==> src/rtl/irq_pkg.sv <==
// rtl/irq_pkg.sv - shared encodings for the interrupt controller
package irq_pkg;

  typedef enum logic [1:0] {
    ST_IDLE    = 2'b00,
    ST_REQ     = 2'b01,
    ST_SERVICE = 2'b10
  } irq_state_e;

  localparam logic [1:0] REG_PENDING = 2'd0;
  localparam logic [1:0] REG_MASK    = 2'd1;
  localparam logic [1:0] REG_CTRL    = 2'd2;
  localparam logic [1:0] REG_STATUS  = 2'd3;

  localparam int SRC_TOP   = 0;
  localparam int SRC_CMPR0 = 1;
  localparam int SRC_CMPR1 = 2;

endpackage

==> src/rtl/irq_edge_detect.sv <==
// rtl/irq_edge_detect.sv - per-source rising-edge detector, optional synchronizer under IRQ_CTRL_SYNC_EN
module irq_edge_detect #(
  parameter int N_SRC = 8
) (
  input  logic             clk,
  input  logic             rst_n,
  input  logic [N_SRC-1:0] src,
  output logic [N_SRC-1:0] rise
);

  logic [N_SRC-1:0] src_s;
  logic [N_SRC-1:0] src_q;

`ifdef IRQ_CTRL_SYNC_EN
  logic [N_SRC-1:0] sync1;
  logic [N_SRC-1:0] sync2;

  // two-flop synchronizer so asynchronous pins can be connected directly
  always_ff @(posedge clk) begin
    if (!rst_n) begin
      sync1 <= '0;
      sync2 <= '0;
    end else begin
      sync1 <= src;
      sync2 <= sync1;
    end
  end

  assign src_s = sync2;
`else
  assign src_s = src;
`endif

  // previous sample, so a level held high yields only one rise
  always_ff @(posedge clk) begin
    if (!rst_n) begin
      src_q <= '0;
    end else begin
      src_q <= src_s;
    end
  end

  assign rise = src_s & ~src_q;

endmodule

==> src/rtl/irq_ctrl.sv <==
// rtl/irq_ctrl.sv - memory-mapped interrupt controller with priority select and ack/iret handshake
module irq_ctrl
  import irq_pkg::*;
#(
  parameter logic [7:0] BASE  = 8'h10,
  parameter int         N_SRC = 8
) (
  input  logic             clk,
  input  logic             rst_n,
  input  logic [N_SRC-1:0] src,
  input  logic [7:0]       address,
  input  logic [7:0]       din,
  input  logic             w_en,
  input  logic             r_en,
  output logic [7:0]       dout,
  output logic             irq,
  output logic [2:0]       vector,
  input  logic             ack,
  input  logic             iret
);

  logic [N_SRC-1:0] rise;
  logic [N_SRC-1:0] pending;
  logic [N_SRC-1:0] pending_nxt;
  logic [N_SRC-1:0] mask;
  logic [N_SRC-1:0] act;
  logic             ctrl_en;
  irq_state_e       state;
  irq_state_e       state_nxt;
  logic             irq_nxt;
  logic [2:0]       vector_nxt;
  logic [2:0]       winner;
  logic             req;
  logic             cur_valid;
  logic [7:0]       off;
  logic             hit;
  logic             wr;
  logic             rd;
  logic [1:0]       reg_sel;
  logic [7:0]       rdata;

  irq_edge_detect #(.N_SRC(N_SRC)) u_edge (
    .clk   (clk),
    .rst_n (rst_n),
    .src   (src),
    .rise  (rise)
  );

  // window decode: the subtraction wraps addresses below BASE to large offsets
  always_comb begin
    off     = address - BASE;
    hit     = (off < 8'd4);
    wr      = w_en & hit;
    rd      = r_en & hit;
    reg_sel = off[1:0];
  end

  assign act       = pending & mask;
  assign req       = (|act) & ctrl_en;
  assign cur_valid = pending[vector] & mask[vector] & ctrl_en;

  // lowest set index of the enabled pending bits wins
  always_comb begin
    winner = '0;
    for (int i = N_SRC - 1; i >= 0; i--) begin
      if (act[i]) winner = 3'(i);
    end
  end

  // read mux; STATUS reports the live state and vector
  always_comb begin
    rdata = '0;
    case (reg_sel)
      REG_PENDING: rdata[N_SRC-1:0] = pending;
      REG_MASK:    rdata[N_SRC-1:0] = mask;
      REG_CTRL:    rdata[0]         = ctrl_en;
      default:     rdata            = {state, 3'b000, vector};
    endcase
  end

  // handshake FSM and pending update; new edges are OR-ed last so they beat any clear
  always_comb begin
    state_nxt   = state;
    irq_nxt     = irq;
    vector_nxt  = vector;
    pending_nxt = pending;
    if (wr && reg_sel == REG_PENDING) begin
      pending_nxt = pending_nxt & ~din[N_SRC-1:0];
    end
    case (state)
      ST_IDLE: begin
        irq_nxt = 1'b0;
        if (req) begin
          state_nxt  = ST_REQ;
          irq_nxt    = 1'b1;
          vector_nxt = winner;
        end else begin
          vector_nxt = '0;
        end
      end
      ST_REQ: begin
        if (!cur_valid) begin
          state_nxt  = ST_IDLE;
          irq_nxt    = 1'b0;
          vector_nxt = '0;
        end else if (ack) begin
          state_nxt            = ST_SERVICE;
          irq_nxt              = 1'b0;
          pending_nxt[vector]  = 1'b0;
        end
      end
      ST_SERVICE: begin
        irq_nxt = 1'b0;
        if (iret) begin
          state_nxt  = ST_IDLE;
          vector_nxt = '0;
        end
      end
      default: begin
        state_nxt  = ST_IDLE;
        irq_nxt    = 1'b0;
        vector_nxt = '0;
      end
    endcase
    pending_nxt = pending_nxt | rise;
  end

  // state, outputs and register file
  always_ff @(posedge clk) begin
    if (!rst_n) begin
      state   <= ST_IDLE;
      irq     <= 1'b0;
      vector  <= '0;
      pending <= '0;
      mask    <= '0;
      ctrl_en <= 1'b0;
      dout    <= '0;
    end else begin
      state   <= state_nxt;
      irq     <= irq_nxt;
      vector  <= vector_nxt;
      pending <= pending_nxt;
      if (wr && reg_sel == REG_MASK) mask    <= din[N_SRC-1:0];
      if (wr && reg_sel == REG_CTRL) ctrl_en <= din[0];
      if (rd) dout <= rdata;
    end
  end

endmodule

==> config.mk <==
export PLATFORM = asap7
export DESIGN_NAME = irq_ctrl
export DESIGN_NICKNAME = d
export VERILOG_FILES = /design/src/rtl/irq_pkg.sv /design/src/rtl/irq_edge_detect.sv /design/src/rtl/irq_ctrl.sv
export SDC_FILE = /design/constraint.sdc
export NUM_CORES = 1
export LEC_CHECK = 0
export BUFFER_PORTS_ARGS = -buffer_cell BUFx2_ASAP7_75t_R
export CORE_MARGIN = 3
export CORE_UTILIZATION = 57
export CORNER = TC
export CTS_CLUSTER_DIAMETER = 5
export DETAILED_ROUTE_END_ITERATION = 16
export PLACE_DENSITY = 0.82
export SLEW_MARGIN = 10
export SYNTH_ARGS = -nofsm -noshare
export SYNTH_HDL_FRONTEND = slang
export SYNTH_HIERARCHICAL = 1
export SYNTH_MINIMUM_KEEP_SIZE = 0
export SYNTH_SLANG_ARGS = --single-unit
==> constraint.sdc <==
# times in ps, capacitances in fF
create_clock -name clk -period 334 [get_ports clk]
set_input_delay 33.4 -clock clk [delete_from_list [all_inputs] [get_ports clk]]
set_output_delay 33.4 -clock clk [all_outputs]
set_load 10 [all_outputs]
======== Word-level counts from Yosys, hierarchy flattened ========
Cells that the tools add are included.
word-level totals
  bits in registers ....................... 39
  latch bits .............................. 0
  bits in writable memories ............... 0
  ROM bits ................................ 0
  bits of input ports ..................... 30
  logic and storage cells ................. 75
  memories ................................ 0
operators by class
  add/sub/neg operators ................... 1
  multiply operators ...................... 0
  divide/modulo/power cells ............... 0
  $lt $le $gt $ge ......................... 3
  eq/ne operators ......................... 8
  shifts and indexed selects .............. 0
  multiplexer cells ....................... 33
  bitwise logic cells ..................... 13
  reduce and logical (&&, ||, !) cells .... 9
operators with widths
  cell                                                                                 number
  3-bit 2-to-1 mux                                                                     11
  8-bit bitwise AND                                                                    4
  8-bit 2-to-1 mux                                                                     4
  8-bit NOT                                                                            3
  7-bit case mux with 3 select lines                                                   1
  3-bit case mux with 3 select lines                                                   1
  8-bit by 3-bit less-than comparator with 1-bit output, second input constant         1
  2-bit 2-to-1 mux                                                                     4
  8-bit OR                                                                             1
  8-bit OR reduction                                                                   1
  8-bit by 5-bit subtractor with 8-bit output, second input constant                   1
  1-bit binary-select mux with 3-bit select                                            2
  1-bit 2-to-1 mux                                                                     6
  2-bit != test, second input constant                                                 3
  2-bit case mux with 3 select lines                                                   1
  1-bit bitwise AND                                                                    5
  2-bit by 1-bit == test with 1-bit output, second input constant                      2
  2-bit == test, second input constant                                                 2
  1-bit logical AND                                                                    4
  2-bit logical NOT                                                                    2
  3-bit by 4-bit less-than comparator with 1-bit output, second input constant         1
  1-bit demux with 3-bit select                                                        1
  3-bit by 1-bit greater-or-equal comparator with 1-bit output, second input constant  1
  3-bit != test, second input constant                                                 1
  4 further kinds                                                                      4

======== Logic depth before layout (Yosys ltp) ========
Gate-level depths: netlist (run 1).
  depth after elaboration ................. 11
  depth in mapped cells ................... 8
  mapped depth without buffers ............ 6

======== Hierarchy ========
The synthesis (run 1) kept the hierarchy.
modules (own cells, without submodules)
  module           instances  cells each  area each (um^2)
  irq_ctrl         1          245         28.839
  irq_edge_detect  1          24          3.732

======== Worst setup path after synthesis (run 1) ========
Ideal clock, no wire load.
  path kind ............................... reg-to-reg
  start point ............................. register vector[1]
  end point ............................... register irq
  data arrival time ....................... 262.2 ps
  setup slack ............................. 51.2 ps
  stages on the path, launching flop included .. 7
  path buffers ............................ 0
  period minus slack after synthesis ...... 282.8 ps
  cell sequence ........................... DFFHQNx1 INVx1 OA211x2 AOI21x1 AO21x1 OR4x1 AOI21x1
on the way
  cells in the longest elaborated chain, start to end .. 6
ends and longest elaborated chain
  item                                       RTL line         text
  from (decl)                                irq_ctrl.sv:17   output logic [2:0] vector,
  from (signal assigned)                     irq_ctrl.sv:141  vector <= vector_nxt;
  1-bit binary-select mux with 3-bit select  irq_ctrl.sv:60   assign cur_valid = pending[vector] & mask[vector] & ctrl_en;
  1-bit 2-to-1 mux (not written as such)     irq_ctrl.sv:60
  1-bit bitwise AND (*) (2 in series)        irq_ctrl.sv:60
  1-bit 2-to-1 mux                           irq_ctrl.sv:102  if (!cur_valid) begin
  1-bit case mux with 2 select lines         irq_ctrl.sv:90   case (state)
  to (signal assigned)                       irq_ctrl.sv:140  irq <= irq_nxt;
  to (decl)                                  irq_ctrl.sv:16   output logic irq,
Mark *: on every way between the ends. The rest lies on a longest branch, timed or not. The select of a mux whose other input is x is not followed.
A chain may end at the register's enable or synchronous reset.

======== Worst setup path in the final report (run 1) ========
  start point ............................. register vector[0]
  end point ............................... register irq
Same word-level chain as after synthesis.

==> results of run 1 <==
## final timing paths
| path | end | slack, ps | depth (start not counted) |
|---|---|---|---|
| setup / recovery | irq | 40 | 7 |
| hold / removal | mask[2] | 8 | 2 |
| setup reg to reg | irq | 40 | 7 |
| hold reg to reg | irq | 65 | 2 |
## cells in the mapped netlist, drive strengths merged
library cell  count
AND2             24
AND3              3
AND4              4
AO21             23
AO221             1
AO32              2
AOI21             3
AOI211            2
BUF              16
DFFHQN           39
INV              31
NAND2            40
NOR2              9
NOR3              1
OA21             14
OA211            31
OA22              7
OAI21             2
OAI22             3
OR2               2
OR3               9
OR4               3
## layout make-up
cell class	count	area, um2
well taps	54	1.57
repair buffers	53	3.92
inverters	31	1.37
fillers	311	17.5
flip-flops and latches	39	11.4
multi-input cells	183	18.3
clock buffers	8	0.671
## metrics by stage
stage               cells   util  cell area [um2]
finish                368  0.681             37.2
global route          368  0.681             37.2
CTS                   368  0.681             37.2
detailed placement    352  0.658             36.0
global placement      352  0.658             36.0
floorplan             269      -             32.6
## sequential cells by signal, summed over array words and instances (netlist names)
| register | count |
|---|---|
| mask | 8 |
| vector | 3 |
| u_edge/src_q | 8 |
| ctrl_en | 1 |
| pending | 8 |
| state | 2 |
| dout | 8 |
| irq | 1 |
## cell families (layout without fill, tap and decap cells)
group,after synthesis,after routing,synth area share
AO/OA/AOI/OAI,88,88,0.302
buffers and inverters,47,92,0.0882
flip-flops,39,39,0.349
AND/OR/NAND/NOR,95,95,0.261
## metal layers
| metal | wire [um] | GRT usage | up-vias | part of all wire |
|---|---|---|---|---|
| M6 | 0 | 0 | 0 | 0 |
| M4 | 88 | 0.0269 | 23 | 0.13 |
| M1 | - | - | 1011 | - |
| M7 | 0 | 0 | - | 0 |
| M2 | 277 | 0.0982 | 1293 | 0.40 |
| M3 | 290 | 0.0817 | 127 | 0.42 |
| M5 | 33 | 0.0176 | 0 | 0.048 |
## repair_timing
item	4_1_cts	5_1_grt
hold buffers	8	0
endpoints found under the setup margin	0	0
hold endpoints to repair	8	0
## critical path: stages, from the launching register on
cell and delay (ps):
DFFHQNx1 88, INVx1 34, BUFx3 34, AOI211x1 18, AOI211x1 14, AO21x1 37
OR4x1 44, AOI21x1 12
## power groups by stage
stage                     sequential (mW)  combinational, mW  clock, mW
after global placement              0.153             0.0436          0
final                               0.147             0.0456     0.0735
after global routing                0.147             0.0479     0.0791
after floorplan                     0.152             0.0348          0
after detailed placement            0.153             0.0439          0
after CTS                           0.147             0.0455     0.0743
==> flow_summary.toml, run 1 <==
[run_status]
run_status = "complete, no violations"

[power]
internal_power_mw = 0.194
powerDensity_mw_per_mm2 = 7150
power_mw = 0.266
ir_drop_mv = 1.67
p_sw_mw = 0.0725
sw_frac_of_total = 0.272
p_clk_frac = 0.276
combinationalPowerShare = 0.171
p_leak_nw = 34.5
pwr-share-seq = 0.553

[clock_network]
clk_pin_slew_worst_paths_ps = 35
clockBufferDepth = 2
numCtsBuffers = 5
cts_resized = 0
cts-root-buf = "BUFx2"
postCtsSetupBuffers = 0
clkSinkCount = 39
h-tree-depth = 2
cts_tree = "built"
insertion_delay_ps = 54

[sta]
whs_ps = 7.97
slew_viol_final = 0
fin_ws_ps = 39.8
setup_viol = 0
final-hold-violation-count = 0
post-route-min-period_ps = 294
tns_ps = 0
rsz0062_at_grt = "false"
worst_pin_slew_ps = 147
fmax_ghz = 3.40
post-route-period-util = 0.881
finClkSkew_ps = 4.86
slew_headroom = 0.541

[worst_setup_path]
regToRegStartpoint = "vector[0]"
cp-end-kind = "register"
critPathMaxFanout = 10
worstSetupStartpoint = "vector[0]"
required_ps = 377
worstSetupPathType = "reg -> reg"
startpoint_type = "register"
worstPathArrival_ps = 338

[global_route]
grt_max_degree = 41
grt_first_pass_wirelength_um = 1070
grt_overflow = 0
track_usage = 0.0458
grt_pass1_vias = 2281

[layout]
final_cell_mix = "55 x BUFx2, 40 x NAND2x1, 39 x DFFHQNx1"
area_growth_pct = 14.3
drive_gt1_frac = 0.449
antenna_cells = 0
fin_nets = 343
final_common_cell = "BUFx2"

[synth]
syn-cell-area_um2 = 32.6
synthTopCellsByArea = "DFFHQNx1 35%, OA211x2 11%, NAND2x1 11%"
synth.distinct_cells = 26
syn-mean-instance-area_um2 = 0.121
yosys.area.top_type = "DFFHQNx1"
synthCells = 269
seq_area_frac_synth = 0.349
synth_fp_nets = 299
yosys.area.top_type_share = 0.349
yosysWarnings = 33
synth_seq_cells = 39

[floorplan]
die_width_um = 13.6
ioPinCount = 42
dieHeight_um = 13.6
row_count = 27
core_region_area_um2 = 54.7
start_util = 0.595
die_area_um2 = 184

[placed_design]
gp_congestion = 0.496
place_ws_ps = 42.2
port_buffers = 41
hpwl_um = 545

[drt]
via_per_inst = 6.67
wl_per_cell_um = 1.87
via_count = 2454
drt_wl_total_um = 689
drc = 0
detail_route.iter0.violations = 51
firstDrtPassIters = 3
antenna_left = 0

[min_path]
worstHoldStart = "din[2]"
hp-class = "in -> reg"

[job]
cap_violations = 0
Power figures use the tool's default switching activity.
==> run 2, diff against run 1 <==
- CELL_PAD_IN_SITES_DETAIL_PLACEMENT: default -> 0
- CELL_PAD_IN_SITES_GLOBAL_PLACEMENT: default -> 2
- CORE_UTILIZATION: 57 -> 36
- PLACE_DENSITY: 0.82 -> default
- PLACE_DENSITY_LB_ADDON: default -> 0.1
==> run 2 against run 1 <==
First-iteration DRC count is 33% lower. Count of clock-buffer cells in the layout unchanged. Maximum frequency fell by 2.2%. Largest power group unchanged. Highest routed layer unchanged.
==> flow_summary.toml, run 2 (synthesis results as in run 1) <==
[sta]
worst_pin_slew_ps = 154
finClkSkew_ps = 4.25
slew_viol_final = 0
fmax_ghz = 3.32
setup_viol = 0
slew_headroom = 0.519
whs_ps = 8.23
tns_ps = 0
fin_ws_ps = 33.2
post-route-min-period_ps = 301
rsz0062_at_grt = "false"
final-hold-violation-count = 0
post-route-period-util = 0.901

[drt]
drt_wl_total_um = 793
via_per_inst = 6.42
wl_per_cell_um = 2.06
drc = 0
antenna_left = 0
via_count = 2473
detail_route.iter0.violations = 34
firstDrtPassIters = 4

[worst_setup_path]
critPathMaxFanout = 10
slowest_stage = "DFFHQNx1"
crit_buf_inv = 2
critPathTopFamily = "flip-flops"
cp_common_cell = "AOI211x1"
required_ps = 376
path_cells = "INVx1, BUFx3, AOI211x1, AOI211x1, AO21x1, OR4x1, AOI21x1"
slowest_delay_ps = 90
startpoint_type = "register"
cp-end-kind = "register"
worstPathArrival_ps = 342
worstSetupPathType = "reg -> reg"

[job]
cap_violations = 0

[layout]
drive_gt1_frac = 0.454
area_growth_pct = 16.5
fin_nets = 346
final_common_cell = "BUFx2"
antenna_cells = 0
fillers = 506
final_area_um2 = 38.0
final_cell_mix = "56 x BUFx2, 40 x NAND2x1, 39 x DFFHQNx1"
instances_no_fill = 385

[clock_network]
numCtsBuffers = 5
postCtsSetupBuffers = 0
clkSinkCount = 39
clockBufferDepth = 2
cts_tree = "built"
clk_pin_slew_worst_paths_ps = 36
insertion_delay_ps = 54
h-tree-depth = 2
cts-root-buf = "BUFx2"

[power]
ir_drop_mv = 1.64
p_leak_nw = 35.2
powerDensity_mw_per_mm2 = 7160

[placed_design]
place_ws_ps = 38.0
port_buffers = 41
dp.cells = 369
gp_congestion = 0.541
hpwl_um = 625
place_area_um2 = 36.7

[global_route]
grt_max_degree = 23
track_usage = 0.0394
grt_first_pass_wirelength_um = 1220
grt_pass1_vias = 2302
grt_overflow = 0

[floorplan]
dieHeight_um = 15.5
core_region_area_um2 = 86.8
ioPinCount = 42
die_area_um2 = 241
start_util = 0.375
row_count = 34
die_width_um = 15.5

[run_status]
run_status = "complete, no violations"

[min_path]
hp-class = "in -> reg"
==> run 2: per-stage QoR <==
| stage | power, mW | utilization |
|---|---|---|
| 4_1_cts | 0.274 | 0.437 |
| 3_5_place_dp | 0.198 | 0.423 |
| 2_1_floorplan | 0.187 | - |
| 6_report | 0.272 | 0.437 |
| 3_3_place_gp | 0.198 | 0.423 |
| 5_1_grt | 0.281 | 0.437 |
==> run 2: timing repair <==
action                                 4_1_cts  5_1_grt
gates resized for setup                      0        0
hold buffers                                 8        0
endpoints found under the hold margin        8        0
==> run 2: layer usage <==
layer / track usage / up-vias / wire length, um
M1: - / 1017 / -
M2: 0.0854 / 1344 / 326
M3: 0.0667 / 83 / 340
M4: 0.0243 / 29 / 81
M5: 0.0177 / 0 / 44
M6: 0 / 0 / 0
M7: 0 / - / 0
==> run 2: cell type report <==
cell class	instances	area, um2	area share
inverter	31	1.37	0.0361
sequential	39	11.4	0.300
tap	68	1.98	0.0522
timing repair buffer	56	4.18	0.110
multi-input combinational	183	18.3	0.483
clock buffer	8	0.714	0.0188
==> run 2: worst reg2reg max path, stage delays in order, from the launching register on <==
cell and delay (ps):
DFFHQNx1 90, INVx1 36, BUFx3 35, AOI211x1 19, AOI211x1 14, AO21x1 38, OR4x1 45, AOI21x1 12
==> run 2: report_power, final <==
part	leakage, nW	total [mW]	switching (mW)	internal (mW)
sequential	8.68	0.147	0.00458	0.142
clock	0.784	0.0785	0.0449	0.0336
combinational	25.7	0.0463	0.0239	0.0224
total	35.2	0.272	0.0734	0.198
==> run 2: worst paths after layout <==
kind | depth (start not counted) | from | end | slack [ps]
worst max-delay path | 7 | vector[0] | irq | 33
worst min-delay path | 2 | din[3] | mask[3] | 8
worst max register to register | 7 | vector[0] | irq | 33
worst min register to register | 2 | irq | irq | 64
